===== src/rtl/freelist_recover_ctrl_pkg.sv =====
// Shared types and constants for the free-list recovery sequencer.
package freelist_recover_ctrl_pkg;

    localparam int unsigned PREG_NUM  = 128;
    localparam int unsigned PREG_W    = 7;
    localparam int unsigned SCAN_W    = 5;
    localparam int unsigned GROUP_NUM = PREG_NUM / 4;

    typedef logic [PREG_W-1:0] preg_t;

    // Architectural r0 mapping; never handed back to the free list.
    localparam preg_t RSV_PREG = '0;

    typedef enum logic [1:0] {
        StIdle  = 2'd0,
        StClean = 2'd1,
        StScan  = 2'd2,
        StDone  = 2'd3
    } state_e;

endpackage


===== src/rtl/freelist_recover_ctrl_if.sv =====
// Rename-side bus of the free-list recovery sequencer.
// Optional macro FREELIST_RECOVER_PERF_EN adds the RecoverCnt/StallCycCnt counters.
interface freelist_recover_ctrl_if;
    import freelist_recover_ctrl_pkg::*;

    logic                RecoverReq;
    logic [PREG_NUM-1:0] CommitMap;
    logic                InFreeAble1, InFreeAble2, InFreeAble3, InFreeAble4;
    preg_t               InFreeAddr1, InFreeAddr2, InFreeAddr3, InFreeAddr4;
    logic                FreeAble1, FreeAble2, FreeAble3, FreeAble4;
    preg_t               FreeAddr1, FreeAddr2, FreeAddr3, FreeAddr4;
    logic                FreeListClean;
    logic                RenameStall;
    logic                RecoverDone;
`ifdef FREELIST_RECOVER_PERF_EN
    logic [15:0]         RecoverCnt;
    logic [31:0]         StallCycCnt;

    modport master (
        output RecoverReq, CommitMap,
        output InFreeAble1, InFreeAble2, InFreeAble3, InFreeAble4,
        output InFreeAddr1, InFreeAddr2, InFreeAddr3, InFreeAddr4,
        input  FreeAble1, FreeAble2, FreeAble3, FreeAble4,
        input  FreeAddr1, FreeAddr2, FreeAddr3, FreeAddr4,
        input  FreeListClean, RenameStall, RecoverDone, RecoverCnt, StallCycCnt
    );
    modport slave (
        input  RecoverReq, CommitMap,
        input  InFreeAble1, InFreeAble2, InFreeAble3, InFreeAble4,
        input  InFreeAddr1, InFreeAddr2, InFreeAddr3, InFreeAddr4,
        output FreeAble1, FreeAble2, FreeAble3, FreeAble4,
        output FreeAddr1, FreeAddr2, FreeAddr3, FreeAddr4,
        output FreeListClean, RenameStall, RecoverDone, RecoverCnt, StallCycCnt
    );
`else
    modport master (
        output RecoverReq, CommitMap,
        output InFreeAble1, InFreeAble2, InFreeAble3, InFreeAble4,
        output InFreeAddr1, InFreeAddr2, InFreeAddr3, InFreeAddr4,
        input  FreeAble1, FreeAble2, FreeAble3, FreeAble4,
        input  FreeAddr1, FreeAddr2, FreeAddr3, FreeAddr4,
        input  FreeListClean, RenameStall, RecoverDone
    );
    modport slave (
        input  RecoverReq, CommitMap,
        input  InFreeAble1, InFreeAble2, InFreeAble3, InFreeAble4,
        input  InFreeAddr1, InFreeAddr2, InFreeAddr3, InFreeAddr4,
        output FreeAble1, FreeAble2, FreeAble3, FreeAble4,
        output FreeAddr1, FreeAddr2, FreeAddr3, FreeAddr4,
        output FreeListClean, RenameStall, RecoverDone
    );
`endif

endinterface


===== src/rtl/freelist_lane_compact.sv =====
// Packs up to four valid pregs, in ascending lane order, into lanes 0..n-1.
module freelist_lane_compact
    import freelist_recover_ctrl_pkg::*;
(
    input  logic [3:0] raw_valid,
    input  preg_t      raw_addr [4],
    output logic [3:0] pack_valid,
    output preg_t      pack_addr [4]
);

    logic [2:0] slot;

    // Walk the lanes in order and drop each valid one into the next free slot.
    always_comb begin
        pack_valid = '0;
        slot       = '0;
        for (int k = 0; k < 4; k++) begin
            pack_addr[k] = '0;
        end
        for (int k = 0; k < 4; k++) begin
            if (raw_valid[k]) begin
                pack_valid[slot[1:0]] = 1'b1;
                pack_addr[slot[1:0]]  = raw_addr[k];
                slot                  = slot + 3'd1;
            end
        end
    end

endmodule


===== src/rtl/freelist_recover_ctrl.sv =====
// Free-list recovery sequencer: passes RefTable frees through, and on a ROB recovery
// clears the free list and rebuilds it from a snapshot of the committed map.
// Optional macro FREELIST_RECOVER_PERF_EN adds recovery/stall performance counters.
module freelist_recover_ctrl
    import freelist_recover_ctrl_pkg::*;
(
    input logic                    Clk,
    input logic                    Rest,
    freelist_recover_ctrl_if.slave bus
);

    state_e              state_q, state_d;
    logic [SCAN_W-1:0]   scan_idx_q;
    logic [PREG_NUM-1:0] snap_q;
    logic [3:0]          in_able, grp_free, pack_able, able_d, able_q;
    preg_t               in_addr [4];
    preg_t               grp_addr [4];
    preg_t               pack_addr [4];
    preg_t               addr_d [4];
    preg_t               addr_q [4];
    logic                clean_d, clean_q, stall_d, stall_q, done_d, done_q;
    logic                scan_last;

    assign in_able    = {bus.InFreeAble4, bus.InFreeAble3, bus.InFreeAble2, bus.InFreeAble1};
    assign in_addr[0] = bus.InFreeAddr1;
    assign in_addr[1] = bus.InFreeAddr2;
    assign in_addr[2] = bus.InFreeAddr3;
    assign in_addr[3] = bus.InFreeAddr4;
    assign scan_last  = (scan_idx_q == SCAN_W'(GROUP_NUM - 1));

    // Free candidates of the current scan group; the reserved preg is never freed.
    always_comb begin
        for (int k = 0; k < 4; k++) begin
            grp_addr[k] = {scan_idx_q, 2'(k)};
            grp_free[k] = ~snap_q[grp_addr[k]] && (grp_addr[k] != RSV_PREG);
        end
    end

    freelist_lane_compact u_compact (
        .raw_valid  (grp_free),
        .raw_addr   (grp_addr),
        .pack_valid (pack_able),
        .pack_addr  (pack_addr)
    );

    // State register.
    always_ff @(posedge Clk) begin
        if (Rest) state_q <= StIdle;
        else      state_q <= state_d;
    end

    // Next state; a recovery request restarts the rebuild from any state.
    always_comb begin
        state_d = state_q;
        unique case (state_q)
            StIdle:  state_d = StIdle;
            StClean: state_d = StScan;
            StScan:  state_d = scan_last ? StDone : StScan;
            StDone:  state_d = StIdle;
            default: state_d = StIdle;
        endcase
        if (bus.RecoverReq) state_d = StClean;
    end

    // Next output values; a request cycle emits no frees or pulses of its own.
    always_comb begin
        able_d  = '0;
        clean_d = 1'b0;
        stall_d = 1'b0;
        done_d  = 1'b0;
        for (int k = 0; k < 4; k++) begin
            addr_d[k] = '0;
        end
        unique case (state_q)
            StIdle: begin
                able_d = in_able;
                for (int k = 0; k < 4; k++) begin
                    addr_d[k] = in_able[k] ? in_addr[k] : '0;
                end
            end
            StClean: begin
                clean_d = 1'b1;
                stall_d = 1'b1;
            end
            StScan: begin
                stall_d = 1'b1;
                able_d  = pack_able;
                addr_d  = pack_addr;
            end
            StDone: begin
                done_d  = 1'b1;
                stall_d = 1'b1;
            end
            default: ;
        endcase
        if (bus.RecoverReq) begin
            able_d  = '0;
            clean_d = 1'b0;
            done_d  = 1'b0;
            for (int k = 0; k < 4; k++) begin
                addr_d[k] = '0;
            end
        end
    end

    // Output registers.
    always_ff @(posedge Clk) begin
        if (Rest) begin
            able_q  <= '0;
            clean_q <= 1'b0;
            stall_q <= 1'b0;
            done_q  <= 1'b0;
            for (int k = 0; k < 4; k++) begin
                addr_q[k] <= '0;
            end
        end else begin
            able_q  <= able_d;
            addr_q  <= addr_d;
            clean_q <= clean_d;
            stall_q <= stall_d;
            done_q  <= done_d;
        end
    end

    // Snapshot and scan pointer; later CommitMap changes do not disturb a running scan.
    always_ff @(posedge Clk) begin
        if (Rest) begin
            snap_q     <= '0;
            scan_idx_q <= '0;
        end else if (state_q == StClean) begin
            snap_q     <= bus.CommitMap;
            scan_idx_q <= '0;
        end else if (state_q == StScan) begin
            scan_idx_q <= scan_idx_q + SCAN_W'(1);
        end
    end

    assign bus.FreeAble1     = able_q[0];
    assign bus.FreeAble2     = able_q[1];
    assign bus.FreeAble3     = able_q[2];
    assign bus.FreeAble4     = able_q[3];
    assign bus.FreeAddr1     = addr_q[0];
    assign bus.FreeAddr2     = addr_q[1];
    assign bus.FreeAddr3     = addr_q[2];
    assign bus.FreeAddr4     = addr_q[3];
    assign bus.FreeListClean = clean_q;
    assign bus.RenameStall   = stall_q;
    assign bus.RecoverDone   = done_q;

`ifdef FREELIST_RECOVER_PERF_EN
    logic [15:0] recover_cnt_q;
    logic [31:0] stall_cyc_cnt_q;

    // Saturating recovery and stall-cycle counters.
    always_ff @(posedge Clk) begin
        if (Rest) begin
            recover_cnt_q   <= '0;
            stall_cyc_cnt_q <= '0;
        end else begin
            if (bus.RecoverReq && (recover_cnt_q != '1)) recover_cnt_q <= recover_cnt_q + 16'd1;
            if (stall_q && (stall_cyc_cnt_q != '1)) stall_cyc_cnt_q <= stall_cyc_cnt_q + 32'd1;
        end
    end

    assign bus.RecoverCnt  = recover_cnt_q;
    assign bus.StallCycCnt = stall_cyc_cnt_q;
`endif

endmodule


===== src/flat_wrapper.sv =====
// flat-port wrapper written by rule: the top's interface ports become plain ports
module freelist_recover_ctrl_flat import freelist_recover_ctrl_pkg::*;
  (Clk, Rest, bus_RecoverReq, bus_CommitMap, bus_InFreeAble1, bus_InFreeAble2, bus_InFreeAble3, bus_InFreeAble4, bus_InFreeAddr1, bus_InFreeAddr2, bus_InFreeAddr3, bus_InFreeAddr4, bus_FreeAble1, bus_FreeAble2, bus_FreeAble3, bus_FreeAble4, bus_FreeAddr1, bus_FreeAddr2, bus_FreeAddr3, bus_FreeAddr4, bus_FreeListClean, bus_RenameStall, bus_RecoverDone);
  freelist_recover_ctrl_if bus_i ();
  input logic Clk;
  input logic Rest;
  input wire logic [$bits(bus_i.RecoverReq)-1:0] bus_RecoverReq;
  input wire logic [$bits(bus_i.CommitMap)-1:0] bus_CommitMap;
  input wire logic [$bits(bus_i.InFreeAble1)-1:0] bus_InFreeAble1;
  input wire logic [$bits(bus_i.InFreeAble2)-1:0] bus_InFreeAble2;
  input wire logic [$bits(bus_i.InFreeAble3)-1:0] bus_InFreeAble3;
  input wire logic [$bits(bus_i.InFreeAble4)-1:0] bus_InFreeAble4;
  input wire logic [$bits(bus_i.InFreeAddr1)-1:0] bus_InFreeAddr1;
  input wire logic [$bits(bus_i.InFreeAddr2)-1:0] bus_InFreeAddr2;
  input wire logic [$bits(bus_i.InFreeAddr3)-1:0] bus_InFreeAddr3;
  input wire logic [$bits(bus_i.InFreeAddr4)-1:0] bus_InFreeAddr4;
  output wire logic [$bits(bus_i.FreeAble1)-1:0] bus_FreeAble1;
  output wire logic [$bits(bus_i.FreeAble2)-1:0] bus_FreeAble2;
  output wire logic [$bits(bus_i.FreeAble3)-1:0] bus_FreeAble3;
  output wire logic [$bits(bus_i.FreeAble4)-1:0] bus_FreeAble4;
  output wire logic [$bits(bus_i.FreeAddr1)-1:0] bus_FreeAddr1;
  output wire logic [$bits(bus_i.FreeAddr2)-1:0] bus_FreeAddr2;
  output wire logic [$bits(bus_i.FreeAddr3)-1:0] bus_FreeAddr3;
  output wire logic [$bits(bus_i.FreeAddr4)-1:0] bus_FreeAddr4;
  output wire logic [$bits(bus_i.FreeListClean)-1:0] bus_FreeListClean;
  output wire logic [$bits(bus_i.RenameStall)-1:0] bus_RenameStall;
  output wire logic [$bits(bus_i.RecoverDone)-1:0] bus_RecoverDone;
  assign bus_i.RecoverReq = bus_RecoverReq;
  assign bus_i.CommitMap = bus_CommitMap;
  assign bus_i.InFreeAble1 = bus_InFreeAble1;
  assign bus_i.InFreeAble2 = bus_InFreeAble2;
  assign bus_i.InFreeAble3 = bus_InFreeAble3;
  assign bus_i.InFreeAble4 = bus_InFreeAble4;
  assign bus_i.InFreeAddr1 = bus_InFreeAddr1;
  assign bus_i.InFreeAddr2 = bus_InFreeAddr2;
  assign bus_i.InFreeAddr3 = bus_InFreeAddr3;
  assign bus_i.InFreeAddr4 = bus_InFreeAddr4;
  assign bus_FreeAble1 = bus_i.FreeAble1;
  assign bus_FreeAble2 = bus_i.FreeAble2;
  assign bus_FreeAble3 = bus_i.FreeAble3;
  assign bus_FreeAble4 = bus_i.FreeAble4;
  assign bus_FreeAddr1 = bus_i.FreeAddr1;
  assign bus_FreeAddr2 = bus_i.FreeAddr2;
  assign bus_FreeAddr3 = bus_i.FreeAddr3;
  assign bus_FreeAddr4 = bus_i.FreeAddr4;
  assign bus_FreeListClean = bus_i.FreeListClean;
  assign bus_RenameStall = bus_i.RenameStall;
  assign bus_RecoverDone = bus_i.RecoverDone;
  freelist_recover_ctrl u_core (.Clk(Clk), .Rest(Rest), .bus(bus_i));
endmodule

===== config.mk =====
export PLATFORM = ihp-sg13g2
export DESIGN_NAME = freelist_recover_ctrl_flat
export DESIGN_NICKNAME = d
export VERILOG_FILES = /design/src/rtl/freelist_recover_ctrl_pkg.sv /design/src/rtl/freelist_recover_ctrl_if.sv /design/src/rtl/freelist_lane_compact.sv /design/src/rtl/freelist_recover_ctrl.sv /design/src/flat_wrapper.sv
export SDC_FILE = /design/constraint.sdc
export NUM_CORES = 1
export LEC_CHECK = 0
export BUFFER_PORTS_ARGS = -buffer_cell sg13g2_buf_4
export CAP_MARGIN = 5
export CORE_ASPECT_RATIO = 0.8
export CORE_MARGIN = 25
export CORE_UTILIZATION = 60
export CTS_CLUSTER_DIAMETER = 40
export DETAILED_ROUTE_END_ITERATION = 10
export PLACE_DENSITY = 0.87
export SLEW_MARGIN = 20
export SYNTH_ARGS = -nofsm -noshare
export SYNTH_HDL_FRONTEND = slang
export SYNTH_HIERARCHICAL = 1
export SYNTH_SLANG_ARGS = --single-unit

===== constraint.sdc =====
create_clock -name Clk -period 5.9 [get_ports Clk]
set_clock_uncertainty 0.05 [all_clocks]
set_input_delay 0.295 -clock Clk [delete_from_list [all_inputs] [get_ports Clk]]
set_output_delay 0.295 -clock Clk [all_outputs]
set_load 0.01 [all_outputs]

==> impl_summary.md, run 1 <==
Status
The flow ran to the end, but the final reports show violations. The final reports fail on fanout limit.

Floorplan
The x dimension of the die is around 240 um. The initial core utilization is between 60% and 70%. The initialized floorplan defines 38 standard-cell rows.

The die is ~200 um tall. The number of top-level pins is 198. The floorplan step defined a core boundary enclosing around 27000 um^2. The die covers approximately 47000 um^2. The number of well taps is 0.

Synth
After synthesis, the mean cell area works out to around 17 um^2. The synthesized design contains approximately 170 register bits. The top cell type by area accounts for about 50% of the synthesized area. The number of standard cells after synthesis is ~970.

The cell area after synthesis is between 15000 and 20000 um^2. Of all cell types, the one taking the most synthesized area is dfrbpq_1. The number of distinct library cell variants in the gate-level netlist after synthesis is 33. The sequential area share after synthesis is roughly 50%. Yosys attributes the largest share of cell area to dfrbpq_1 (50%), nand2_1 (12%), a21oi_1 (8.5%), mux4_1 (7.1%), a22oi_1 (3.1%).

During synthesis, Yosys emitted a total of 5 warnings. Among all flip-flop cells after synthesis, the most frequent one is dfrbpq_1.

Cells and area
The number of antenna diodes in the final layout is 0. The fraction of layout cells with a size suffix above 1 is between 10% and 20%. From synthesis to final layout, the design area changed by 33.0%. The library cells used most frequently in the layout, excluding fill and tap cells, are nand2_1 (263), buf_4 (196), tiehi (184), dfrbpq_1 (169), a21oi_1 (155). Leaving out fill and tap cells, the most frequent cell in the layout is nand2_1. Once layout is done, the placed cells without fillers occupy 22000 um^2. The net count of the finished layout is 1593.

Place
After detailed placement, the total cell area comes to around 20000 um^2. The congestion estimate from routability-driven global placement came to approximately 0.57. The half-perimeter wire length after placement is between 30000 and 40000 um. The quantity of I/O buffers inserted on ports is 196.

Clock tree
In this run the clock root is driven by a buf_8. The maximum count of clock buffers along a single path is 3. For the worst-skew pair, the clock arrives at the later sink with an insertion delay of around 0.37 ns. The clock input transition at the sequential cells of the worst setup and hold paths is 0.03 ns. The number of buffers created by CTS is slightly below 50. In this run the number of H-tree levels came out at 5. TritonCTS built the clock tree. The buffers inserted during post-CTS setup optimization is 0. Post-CTS repair changed the size of 0 cells.

The number of buffers inserted for hold repair after clock tree synthesis is 0. The clock net in this run drives a total of 169 sinks.

STA
The count of final hold-check violations came to 0. Derived from the worst setup path, the maximum achievable clock frequency is roughly 320 MHz. Setup violations remaining at the end of the flow were counted as 0.

At the pin with the least slew margin, the transition time is ~0.48 ns. Setup repair after global routing left no endpoint under its margin. The routed design could run at a clock period as short as 3.09 ns.

The number of max-fanout violations in the final report was 1. The worst path uses 52.3% of the clock period. The headroom to the max-slew limit is between 80 and 90%.

The number of pins exceeding their max-slew limit in the final report is 0. Summed over all failing endpoints, the final setup total negative slack is 0 ns.

Routing
The number of nets still failing antenna checks after routing is 0. For this run, design rule violations remaining after detail routing come to 0. The first routing iteration left around 500 violations. Summing over every cut layer, the via total after detailed routing is between 8000 and 9000. Dividing the detail-routed wire length by the instance count gives roughly 27 um.

The number of optimization iterations in the first detailed-route pass is 5. The sum of routed wire length over all layers is between 30000 and 40000 um. The mean number of vias per cell is approximately 5.7.

Pwr
In this run switching power makes up between 10% and 20% of total power. The switching component of the power is a little over 500 uW. Combinational cells account for about 7.3% of the total power. The areal power density over the cells is about 140 nW/um^2. The internal power of the cells totals roughly 2500 uW. The share of power burned in the clock network is approximately two fifths. The worst voltage drop across the vdd grid is approximately 2300 uV. The sequential group share of total power is roughly 54%. The leakage power total is about 0.46 uW.

Setup path
STA classifies the critical path endpoint as a register. STA classifies the critical path startpoint as a register. Data on the critical path is required at its endpoint by ~6.1 ns. Data arrives at the worst endpoint at 3.28 ns.

The type of the worst setup path is reg2reg. The biggest fanout along the worst timing path is 8.

Global route
The number of global-route vias before repair is approximately 8400. The number of antenna violations at the first check in global routing is 0. Global routing used less than 1% of the available Metal4 tracks. Global routing used 11.0% of the available tracks across all layers.

After global routing the overflow that remains totals 0. Global routing consumed, on the Metal3 layer, roughly 17% of the routing resources. After global routing, the most crowded layer is Metal2.

The first-pass GRT wire length is 59300 um. Global routing consumed, on the Metal2 layer, about 28% of the routing resources. Entering global routing, the biggest net connects 17 pins.

Flow run
The max capacitance violation total is 0.

Worst hold path
In this run the worst hold path is classified as in2reg.
sequential cells by signal (all words and copies together) (netlist names):
name and cells:
u_core/bus.FreeAddr2 7, u_core/bus.FreeAddr1 7, u_core/able_q 4, u_core/scan_idx_q 5, u_core/bus.FreeAddr4 7, u_core/bus.RecoverDone 1
u_core/bus.FreeAddr3 7, u_core/bus.FreeListClean 1, u_core/state_q 2, u_core/bus.RenameStall 1, u_core/snap_q 127
cell families (layout without fill, tap and decap cells):
| group | count (synthesis) | count (layout) | synth area share (%) |
|---|---|---|---|
| mux | 43 | 43 | 8.44 |
| other cells | 2 | 191 | 0.0876 |
| simple gates | 410 | 410 | 19.9 |
| flops | 169 | 169 | 50.0 |
| buf+inv | 102 | 383 | 7.33 |
| compound gates | 241 | 241 | 14.3 |
path summary, 6_finish.rpt:
check,from,to,slack (ns),cells after the start
max,u_core/scan_idx_q[1]$_SDFFE_PP0P_,u_core/bus.FreeAddr2[3]$_SDFF_PP0_,2.81,14
min,Rest,u_core/scan_idx_q[1]$_SDFFE_PP0P_,0.04,2
max reg2reg,u_core/scan_idx_q[1]$_SDFFE_PP0P_,u_core/bus.FreeAddr2[3]$_SDFF_PP0_,2.81,14
min reg2reg,u_core/snap_q[68]$_SDFFE_PP0P_,u_core/snap_q[68]$_SDFFE_PP0P_,0.25,2
power groups by stage:
stage,Sequential (uW),Clock [uW],Combinational [uW]
3_5_place_dp,1640,0,214
4_1_cts,1620,1190,218
2_1_floorplan,1630,0,124
3_3_place_gp,1640,0,208
6_report,1620,1190,222
5_1_grt,1630,1240,243
through the flow:
| stage | instances | power [uW] | setup WS (ns) | util (%) | hold WS (ns) |
|---|---|---|---|---|---|
| 2_1_floorplan | 1156 | 1760 | 3.99 | - | 0.225 |
| 3_3_place_gp | 1379 | 1840 | 2.97 | 77.0 | 0.236 |
| 3_5_place_dp | 1379 | 1850 | 2.93 | 77.0 | 0.242 |
| 4_1_cts | 1437 | 3030 | 2.87 | 82.8 | 0.0160 |
| 5_1_grt | 1437 | 3110 | 2.62 | 82.8 | 0.00594 |
| 6_report | 1437 | 3030 | 2.81 | 82.8 | 0.0376 |
cells in the mapped netlist (all sizes together), types with 2 or more instances:
cell type and instances:
mux2 12, or2 6, a21o 4, a22oi 48
nand2b 11, dfrbpq 169, nand3b 9, buf 92
or3 2, o21ai 20, mux4 31, and2 16
nand3 8, nand2 263, and3 8, nor4 6
nor2b 27, nor2 51, inv 10, a221oi 14
a21oi 155
worst max-delay path: stages (launching register included):
cell,delay (ns)
dfrbpq_1,0.26
buf_1,0.22
buf_1,0.29
buf_1,0.26
buf_1,0.24
mux4_1,0.29
mux4_1,0.21
nor2_1,0.07
or3_1,0.18
buf_1,0.19
buf_1,0.20
a221oi_1,0.14
nor4_2,0.18
a22oi_1,0.11
nor2_1,0.07
area by class of cell:
class | instances | area (um^2)
clock buffer | 49 | 1500
clock inverter | 9 | 49.0
fill | 996 | 4570
inverter | 10 | 54.4
multi-input combinational | 694 | 7060
sequential | 169 | 8280
tie | 191 | 1390
timing repair buffer | 315 | 3710
routing by layer:
metal / up-vias / wire, um
Metal1: 4245 / -
Metal2: 3666 / 20400
Metal3: 262 / 17000
Metal4: 0 / 1410
Metal5: - / 0
No activity file was read; power rests on OpenSTA's default activity.
==> run 2: changes to the inputs <==
- ABC_AREA: not set -> 1
- CORE_UTILIZATION: 60 -> 50
- PLACE_DENSITY: 0.87 -> 0.78
- clock period: 5.9 -> 2.48 ns (I/O delays scaled with it)
==> impl_summary.md, run 2 <==
Setup path
The data arrival time of the critical path is 2.61 ns (-0.67 ns). The worst reg-to-reg path cell count was 15 (+1). The worst path required time is 2.68 ns (-3.41 ns).

In this run the critical register-to-register path is launched from u_core/scan_idx_q[1]$_SDFFE_PP0P_. The register-to-register path setup slack is 0.07 ns (-2.74 ns). The biggest fanout along the worst timing path is 8 (unchanged). The worst stage delay on the critical path was 0.25 ns (-0.04 ns). The signal on the critical path passes through buf_1 -> nor2_2 -> buf_2 -> a21oi_1 -> nand2_1 -> nand3_1 -> nand2_1 -> nand2_2 -> xnor2_1 -> nor2_2 -> nor2_2 -> nand3_1 -> nand2_1 -> a22oi_1 -> nor2_1. On the critical path, the stage with the largest delay is an instance of dfrbpq_1. The worst setup path is launched from a register. The setup path with the least slack is of type reg2reg. The endpoint of the most critical register-to-register path is u_core/bus.FreeAddr2[0]$_SDFF_PP0_. The category of the worst setup path capture point is a register.

Synth
After synthesis, the cell types taking the most area are dfrbpq_1 (51%), a21oi_1 (8.6%), o21ai_1 (7.2%), nand2_1 (6.5%), inv_1 (5.2%). The count of yosys warnings during synthesis is 5 (unchanged). The most instantiated flip-flop cell in the synthesis netlist is dfrbpq_1. The share of Yosys cell area claimed by the top area cell type was 51.4% (+1.4 points). The most instantiated library cell after synthesis is dfrbpq_1. The total of flip-flops plus latches after synthesis is 169 (unchanged). The library cell with the largest summed area after synthesis is dfrbpq_1. The number of standard cells after synthesis is 1102 (+14%). The cell area after synthesis is 16100 um^2 (-2.7%). The synthesized area per cell is 14.6 um^2 (-15%). The number of distinct library cell variants in the gate-level netlist after synthesis is 26 (-21%). The sequential area share after synthesis is 51.4% (+1.4 points). The commonest cells after synthesis are dfrbpq_1 (169), inv_1 (154), a21oi_1 (152).

Clock tree
The clock input transition at the sequential cells of the worst setup and hold paths is 0.03 ns (about the same). The deepest level of the CTS H-tree is 5 (unchanged). The number of buffers created by CTS is 49 (unchanged).

The buffer type at the clock tree root is buf_8. TritonCTS built the clock tree. The maximum count of clock buffers along a single path is 3 (unchanged).

The total clock sinks is 169 (unchanged). The latest clock arrival within the worst-skew pair is 0.38 ns (about the same).

Floorplan
The number of well taps is 0 (unchanged). The core area is 31800 um^2 (+19%). The die span in y came to 211 um (+6.0%). The number of top-level pins is 198 (unchanged). The x dimension of the die is 251 um (+6.4%).

The initial core utilization came to 50.7% (-12 points). The standard-cell row count was 42 (+11%). The floorplan die area is 52800 um^2 (+13%).

Routing
The DRC marker count from the first detailed-route iteration was 743 (+49%). The total via count in the routed design was 9523 (+17%). The sum of routed wire length over all layers is 44500 um (+15%). The post-detailed-route wirelength per cell was 25.6 um (-5.3%). The number of nets still failing antenna checks after routing is 0 (unchanged). The number of remaining DRC errors is 0 (unchanged). The number of optimization iterations in the first detailed-route pass came to 4 (-1). The mean number of vias per cell is 5.48 (-3.7%).

Status
The final reports fail on fanout limit. The run finished, with violations left.

Worst hold path
The end of the worst hold path is u_core/bus.RenameStall$_SDFF_PP0_. The number of stages on the worst hold path is 3 (+1). In this run the worst hold path is classified as in2reg.

The launch instance of the worst min-delay path is Rest.

Pwr
The total power consumption of the routed design is 7470 uW (+150%). The sequential group share of total power is 52.5% (-1.1 points). The leakage power total is 0.672 uW (+47%). The cell-internal power is 6180 uW (+140%).

The areal power density over the cells is 305 nW/um^2 (+120%). The switching power as a share of total power came to 17.3% (+0.55 points). The worst voltage drop across the vdd grid is 7330 uV (+220%). The share of power burned in the clock network is 37.9% (-1.2 points). The switching component of the power was 1290 uW (+150%).

The logic gate share of total power is 9.6% (+2.3 points).

STA
The minimum period implied by the final worst setup slack is 2.41 ns (-0.681 ns). The number of pins exceeding their max-slew limit in the final report was 0 (unchanged). The count of final hold-check violations is 0 (unchanged).

The number of max-fanout violations in the final report is 1 (unchanged). The pin slew with the least headroom to its limit was 0.317 ns (-0.165 ns). The ratio of final minimum period to clock period is 97.1% (+45 points). The headroom to the max-slew limit is 87.4% (+6.6 points).

The final-report setup violation count was 0 (unchanged). The upper clock frequency limit was 415 MHz (+28%).

Place
The final weighted congestion in routability-driven placement is 0.565 (-0.70%). The half-perimeter wire length after placement is 31700 um (+4.4%). The quantity of I/O buffers inserted on ports is 196 (unchanged). The instance area at placement is 20200 um^2 (-1.2%).

Cells and area
The library cell used most frequently in the layout, excluding fill and tap cells, is buf_4. The register with the most flip-flops in the final layout is u_core/snap_q. The finished layout cell area is 24500 um^2 (+11%). The fraction of layout cells with a size suffix above 1 is 16.0% (-1.5 points). Relative to the synthesized area, the layout overhead comes to 52.0%. The flip-flop count of the largest register, all copies and words added is 127 (unchanged). The number of antenna diodes is 0 (unchanged). The layout net count is 1895 (+19%).

Leaving out fill and tap cells, the most frequent cells in the layout are buf_4 (197), tiehi (174), dfrbpq_1 (169), inv_1 (163), dlygate4sd3_1 (162).

Global route
The final global-route overflow total is 0 (unchanged). The total routing usage reported by global routing came to 11.0% (-0.057 points). The maximum number of pins on one net before global-route repair is 17 (unchanged).

The first-pass GRT wire length came to 66300 um (+12%). The number of antenna violations at the first check in global routing is 0 (unchanged). The number of global-route vias before repair is 9537 (+13%).

Flow run
The max capacitance violation total is 0 (unchanged).
run 2: changes by cell type in the layout (fill, tap and decap cells not counted), sizes merged, moves of 11 or more:
| cell | change |
|---|---|
| mux2 | -12 |
| mux4 | -31 |
| nor2b | +38 |
| dlygate4sd3 | +162 |
| nor3 | +24 |
| nor2 | +30 |
| o21ai | +108 |
| nand3 | +29 |
| nand2 | -110 |
| and2 | -16 |
| nand2b | -11 |
| a221oi | -14 |
| inv | +149 |
run 2: metrics by stage:
step / worst slack [ns] / util (%) / setup TNS (ns) / hold WS (ns) / instances
after global routing: -0.00327 / 77.1 / -0.00386 / 0.191 / 1739
final: 0.0727 / 77.1 / 0 / 0.231 / 1739
after detailed placement: 0.156 / 63.7 / 0 / 0.223 / 1512
after CTS: 0.138 / 76.9 / 0 / 0.217 / 1732
after global placement: 0.219 / 63.7 / 0 / 0.220 / 1512
after floorplan: 0.693 / - / 0 / 0.128 / 1279
run 2: worst max path at each step:
stage / startpoint / endpoint / slack, ns / cells after the start
after CTS: u_core/scan_idx_q[1]$_SDFFE_PP0P_ / u_core/bus.FreeAddr3[2]$_SDFF_PP0_ / 0.14 / 15
after detailed placement: u_core/scan_idx_q[1]$_SDFFE_PP0P_ / u_core/bus.FreeAddr2[6]$_SDFF_PP0_ / 0.16 / 17
after global routing: u_core/scan_idx_q[1]$_SDFFE_PP0P_ / u_core/bus.FreeAddr2[0]$_SDFF_PP0_ / -0.003 / 17
after global placement: u_core/scan_idx_q[1]$_SDFFE_PP0P_ / u_core/bus.FreeAddr2[6]$_SDFF_PP0_ / 0.22 / 17
final: u_core/scan_idx_q[1]$_SDFFE_PP0P_ / u_core/bus.FreeAddr2[0]$_SDFF_PP0_ / 0.07 / 15
after floorplan: u_core/scan_idx_q[1]$_SDFFE_PP0P_ / u_core/bus.FreeAddr3[2]$_SDFF_PP0_ / 0.69 / 17
run 2: power by group through the flow:
| stage | Sequential, uW | Clock, uW | Combinational (uW) |
|---|---|---|---|
| floorplan | 3940 | 0 | 282 |
| global placement | 3950 | 0 | 504 |
| detailed placement | 3950 | 0 | 517 |
| CTS | 3930 | 2840 | 686 |
| global route | 3940 | 2980 | 772 |
| finish | 3930 | 2830 | 714 |
run 2: cells by family after synthesis:
group,share of synthesized area [%]
compound gates,19.1
xor+xnor,0.180
buf+inv,10.5
flops,51.4
other cells,0.0900
simple gates,18.8
run 2: cell type report:
cell class | count | area [um^2]
fillers | 1325 | 7280
repair buffers | 473 | 6340
flip-flops and latches | 169 | 8280
clock inverters | 9 | 49.0
tie cells | 179 | 1300
clock buffers | 49 | 1500
inverters | 159 | 878
multi-input cells | 701 | 6150
run 2: repair_timing:
item,in CTS,in global routing
endpoints found under the hold margin,164,0
hold buffers,162,0
setup buffers,0,7
setup endpoints to repair,0,20
gates resized for setup,0,2
run 2: critical path: cells and delay by family (launching register included):
family,cells,cell delay (ns)
flip-flops,1,0.25
buffers and inverters,2,0.37
AND/OR/NAND/NOR,10,1.20
XOR/XNOR,1,0.16
AO/OA/AOI/OAI,2,0.25
run 2: routing by layer:
layer   part of all wire [%]  track usage, %  wire [um]  vias up
Metal1                     -               -          -     4826
Metal3                    43            16.8      19100      384
Metal5                 0.043               0         19        -
Metal4                   5.7           0.488       2520        5
Metal2                    51            27.6      22900     4308
==> run 3: changes to the inputs <==
- clock period: 2.48 -> 1.97 ns (I/O delays scaled with it)
==> impl_summary.md, run 3 (synthesized netlist as in run 2, its figures left out) <==
Status
The flow ran to the end, but the final reports show violations. The final reports fail on fanout limit, setup timing.

STA
The upper clock frequency limit is 474 MHz (+14%). The ratio of final minimum period to clock period came to 107% (+10 points). The pin slew with the least headroom to its limit came to 0.417 ns (+0.100 ns). The minimum period implied by the final worst setup slack is 2.11 ns (-0.297 ns). The minimum setup slack in the final design came to -0.140 ns (-0.213 ns). The final-report setup violation count is 15 (+15). Setup repair after global routing could not meet its margin everywhere.

The number of max-fanout violations in the final report came to 1 (unchanged). The number of pins exceeding their max-slew limit in the final report is 0 (unchanged). The count of final hold-check violations came to 0 (unchanged). The headroom to the max-slew limit was 83.4% (-4.0 points).

Place
The quantity of I/O buffers inserted on ports came to 196 (unchanged). The instance area at placement is 20600 um^2 (+1.8%). The final weighted congestion in routability-driven placement is 0.566 (+0.19%). The half-perimeter wire length after placement is 32700 um (+3.0%).

Floorplan
The floorplan die area is 52800 um^2 (unchanged). The standard-cell row count is 42 (unchanged). The number of top-level pins is 198 (unchanged). The die span in y came to 211 um (unchanged). The core area was 31800 um^2 (unchanged). The number of well taps came to 0 (unchanged).

The initial core utilization came to 50.7% (unchanged). The x dimension of the die is 251 um (unchanged).

Setup path
The biggest fanout along the worst timing path is 8 (unchanged). The register-to-register path setup slack is -0.14 ns (-0.21 ns). In this run the critical register-to-register path is captured at u_core/bus.FreeAddr2[0]$_SDFF_PP0_. The launch point of the worst path is u_core/scan_idx_q[1]$_SDFFE_PP0P_.

The worst path buffer plus inverter count is 2 (unchanged). Traced cell by cell, the critical path runs through buf_1 -> nand2_2 -> buf_2 -> nor2b_1 -> nor3_1 -> nand2_1 -> nand3_1 -> nand2_1 -> nand2_2 -> xnor2_1 -> nor2_2 -> nor2_2 -> nand3_1 -> nand2_1 -> a22oi_1 -> nor2_1. The kind of cell adding the most delay to the critical path is simple AND/OR/NAND/NOR gates. The worst reg-to-reg path cell count is 16 (+1). The startpoint of the most critical register-to-register path is u_core/scan_idx_q[1]$_SDFFE_PP0P_. The most common cell type on the critical path is nand2_1. The worst setup path is launched from a register. The data arrival time of the critical path is 2.29 ns (-0.32 ns). The worst path required time is 2.15 ns (-0.53 ns). The type of the worst setup path is reg2reg. The category of the worst setup path capture point is a register. The highest-delay cell along the critical path is dfrbpq_2. The worst stage delay on the critical path is 0.26 ns (about the same).

Clock tree
The clock input transition at the sequential cells of the worst setup and hold paths was 0.03 ns (about the same). The deepest level of the CTS H-tree is 5 (unchanged). The number of buffers created by CTS is 49 (unchanged). The total clock sinks is 169 (unchanged). TritonCTS built the clock tree. The cell sitting at the root of the clock tree is a buf_8. The maximum count of clock buffers along a single path is 3 (unchanged). The latest clock arrival within the worst-skew pair is 0.38 ns (about the same).

Cells and area
The number of filler cells placed in the layout came to 1178 (-11%). The fraction of layout cells with a size suffix above 1 is 20.1% (+4.0 points). The library cell used most frequently in the layout, excluding fill and tap cells, is buf_4.

Leaving out fill and tap cells, the most frequent cells in the layout are buf_4 (200), tiehi (174), dfrbpq_1 (167), dlygate4sd3_1 (162), inv_1 (158). The layout net count is 1941 (+2.4%). The largest register by flop count is u_core/snap_q. The finished layout cell area came to 25400 um^2 (+3.8%). The number of antenna diodes was 0 (unchanged). The synthesis-to-layout area growth is 57.7%. The flip-flop count of the largest register, all copies and words added is 127 (unchanged).

Global route
The first-pass GRT wire length is 69400 um (+4.6%). The final global-route overflow total came to 0 (unchanged). The number of antenna violations at the first check in global routing came to 0 (unchanged).

The maximum number of pins on one net before global-route repair is 17 (unchanged). The total routing usage reported by global routing is 11.5% (+0.53 points). The number of global-route vias before repair came to 9853 (+3.3%).

Worst hold path
The worst hold path begins at Rest. The end of the worst hold path is u_core/bus.RenameStall$_SDFF_PP0_. The number of stages on the worst hold path came to 3 (unchanged). The path category of the worst min-delay check is in2reg.

Routing
The number of optimization iterations in the first detailed-route pass is 5 (+1). The number of remaining DRC errors is 0 (unchanged). The mean number of vias per cell is 5.53 (+1.1%).

The sum of routed wire length over all layers is 47000 um (+5.6%). The post-detailed-route wirelength per cell is 26.3 um (+2.9%). The number of nets still failing antenna checks after routing came to 0 (unchanged). The DRC marker count from the first detailed-route iteration was 885 (+19%).

The total via count in the routed design was 9878 (+3.7%).

Pwr
The leakage power total is 0.654 uW (-2.7%). The total power consumption of the routed design is 9470 uW (+27%). The areal power density over the cells is 373 nW/um^2 (+22%). The worst voltage drop across the vdd grid came to 7300 uV (-0.47%).

Flow run
The max capacitance violation total is 0 (unchanged).
[run 3: changes by cell type in the layout (fill, tap and decap cells not counted), sizes merged]
cell	previous run	this run
buf	360	406
[run 3: how the worst max path moves through the flow]
stage / slack, ns / cells past startpoint / to
after global routing: -0.24 / 17 / u_core/bus.FreeAddr2[0]$_SDFF_PP0_
after global placement: -0.03 / 15 / u_core/bus.FreeAddr1[4]$_SDFF_PP0_
after floorplan: 0.18 / 17 / u_core/bus.FreeAddr3[2]$_SDFF_PP0_
after CTS: 0.005 / 16 / u_core/bus.FreeAddr1[4]$_SDFF_PP0_
after detailed placement: -0.08 / 15 / u_core/bus.FreeAddr1[4]$_SDFF_PP0_
final: -0.14 / 16 / u_core/bus.FreeAddr2[0]$_SDFF_PP0_
[run 3: metal layers]
layer / routed length (um) / track usage, % / up-vias
Metal5: 105 / 0 / -
Metal4: 3080 / 0.878 / 18
Metal3: 19400 / 17.5 / 454
Metal2: 24400 / 28.7 / 4478
Metal1: - / - / 4928
[run 3: layout make-up]
type,count,area [um^2],area share [%]
sequential,169,8280,32.6
timing repair buffer,519,7110,28.0
multi-input combinational,701,6280,24.7
clock buffer,49,1500,5.92
tie,179,1300,5.11
inverter,159,894,3.52
clock inverter,9,49.0,0.193
[run 3: worst reg2reg max path: stages (launching register included)]
cell and delay (ns):
dfrbpq_2 0.26, buf_1 0.11, nand2_2 0.08, buf_2 0.12, nor2b_1 0.07, nor3_1 0.05
nand2_1 0.05, nand3_1 0.14, nand2_1 0.11, nand2_2 0.12, xnor2_1 0.14, nor2_2 0.08
nor2_2 0.15, nand3_1 0.15, nand2_1 0.09, a22oi_1 0.11, nor2_1 0.10
[run 3: timing repair]
item                                    4_1_cts  5_1_grt
pin swaps                                     2       37
endpoints found under the setup margin       28       32
hold buffers                                162        0
resized for setup                             5       81
endpoints found under the hold margin       164        0
setup buffers                                 1       27
[run 3: power by group]
group | total, uW | switching [uW] | internal [uW]
Combinational | 957 | 435 | 522
Clock | 3570 | 1150 | 2420
Sequential | 4940 | 69.6 | 4870
[run 3: through the flow]
stage | setup TNS [ns] | worst slack [ns] | std cells | utilization (%) | hold WS [ns]
3_3_place_gp | -0.0808 | -0.0272 | 1540 | 64.8 | 0.195
4_1_cts | 0 | 0.00476 | 1761 | 78.1 | 0.193
3_5_place_dp | -0.769 | -0.0759 | 1540 | 64.8 | 0.196
6_report | -0.658 | -0.140 | 1785 | 80.0 | 0.214
5_1_grt | -3.07 | -0.238 | 1785 | 80.0 | 0.197
2_1_floorplan | 0 | 0.183 | 1279 | - | 0.102
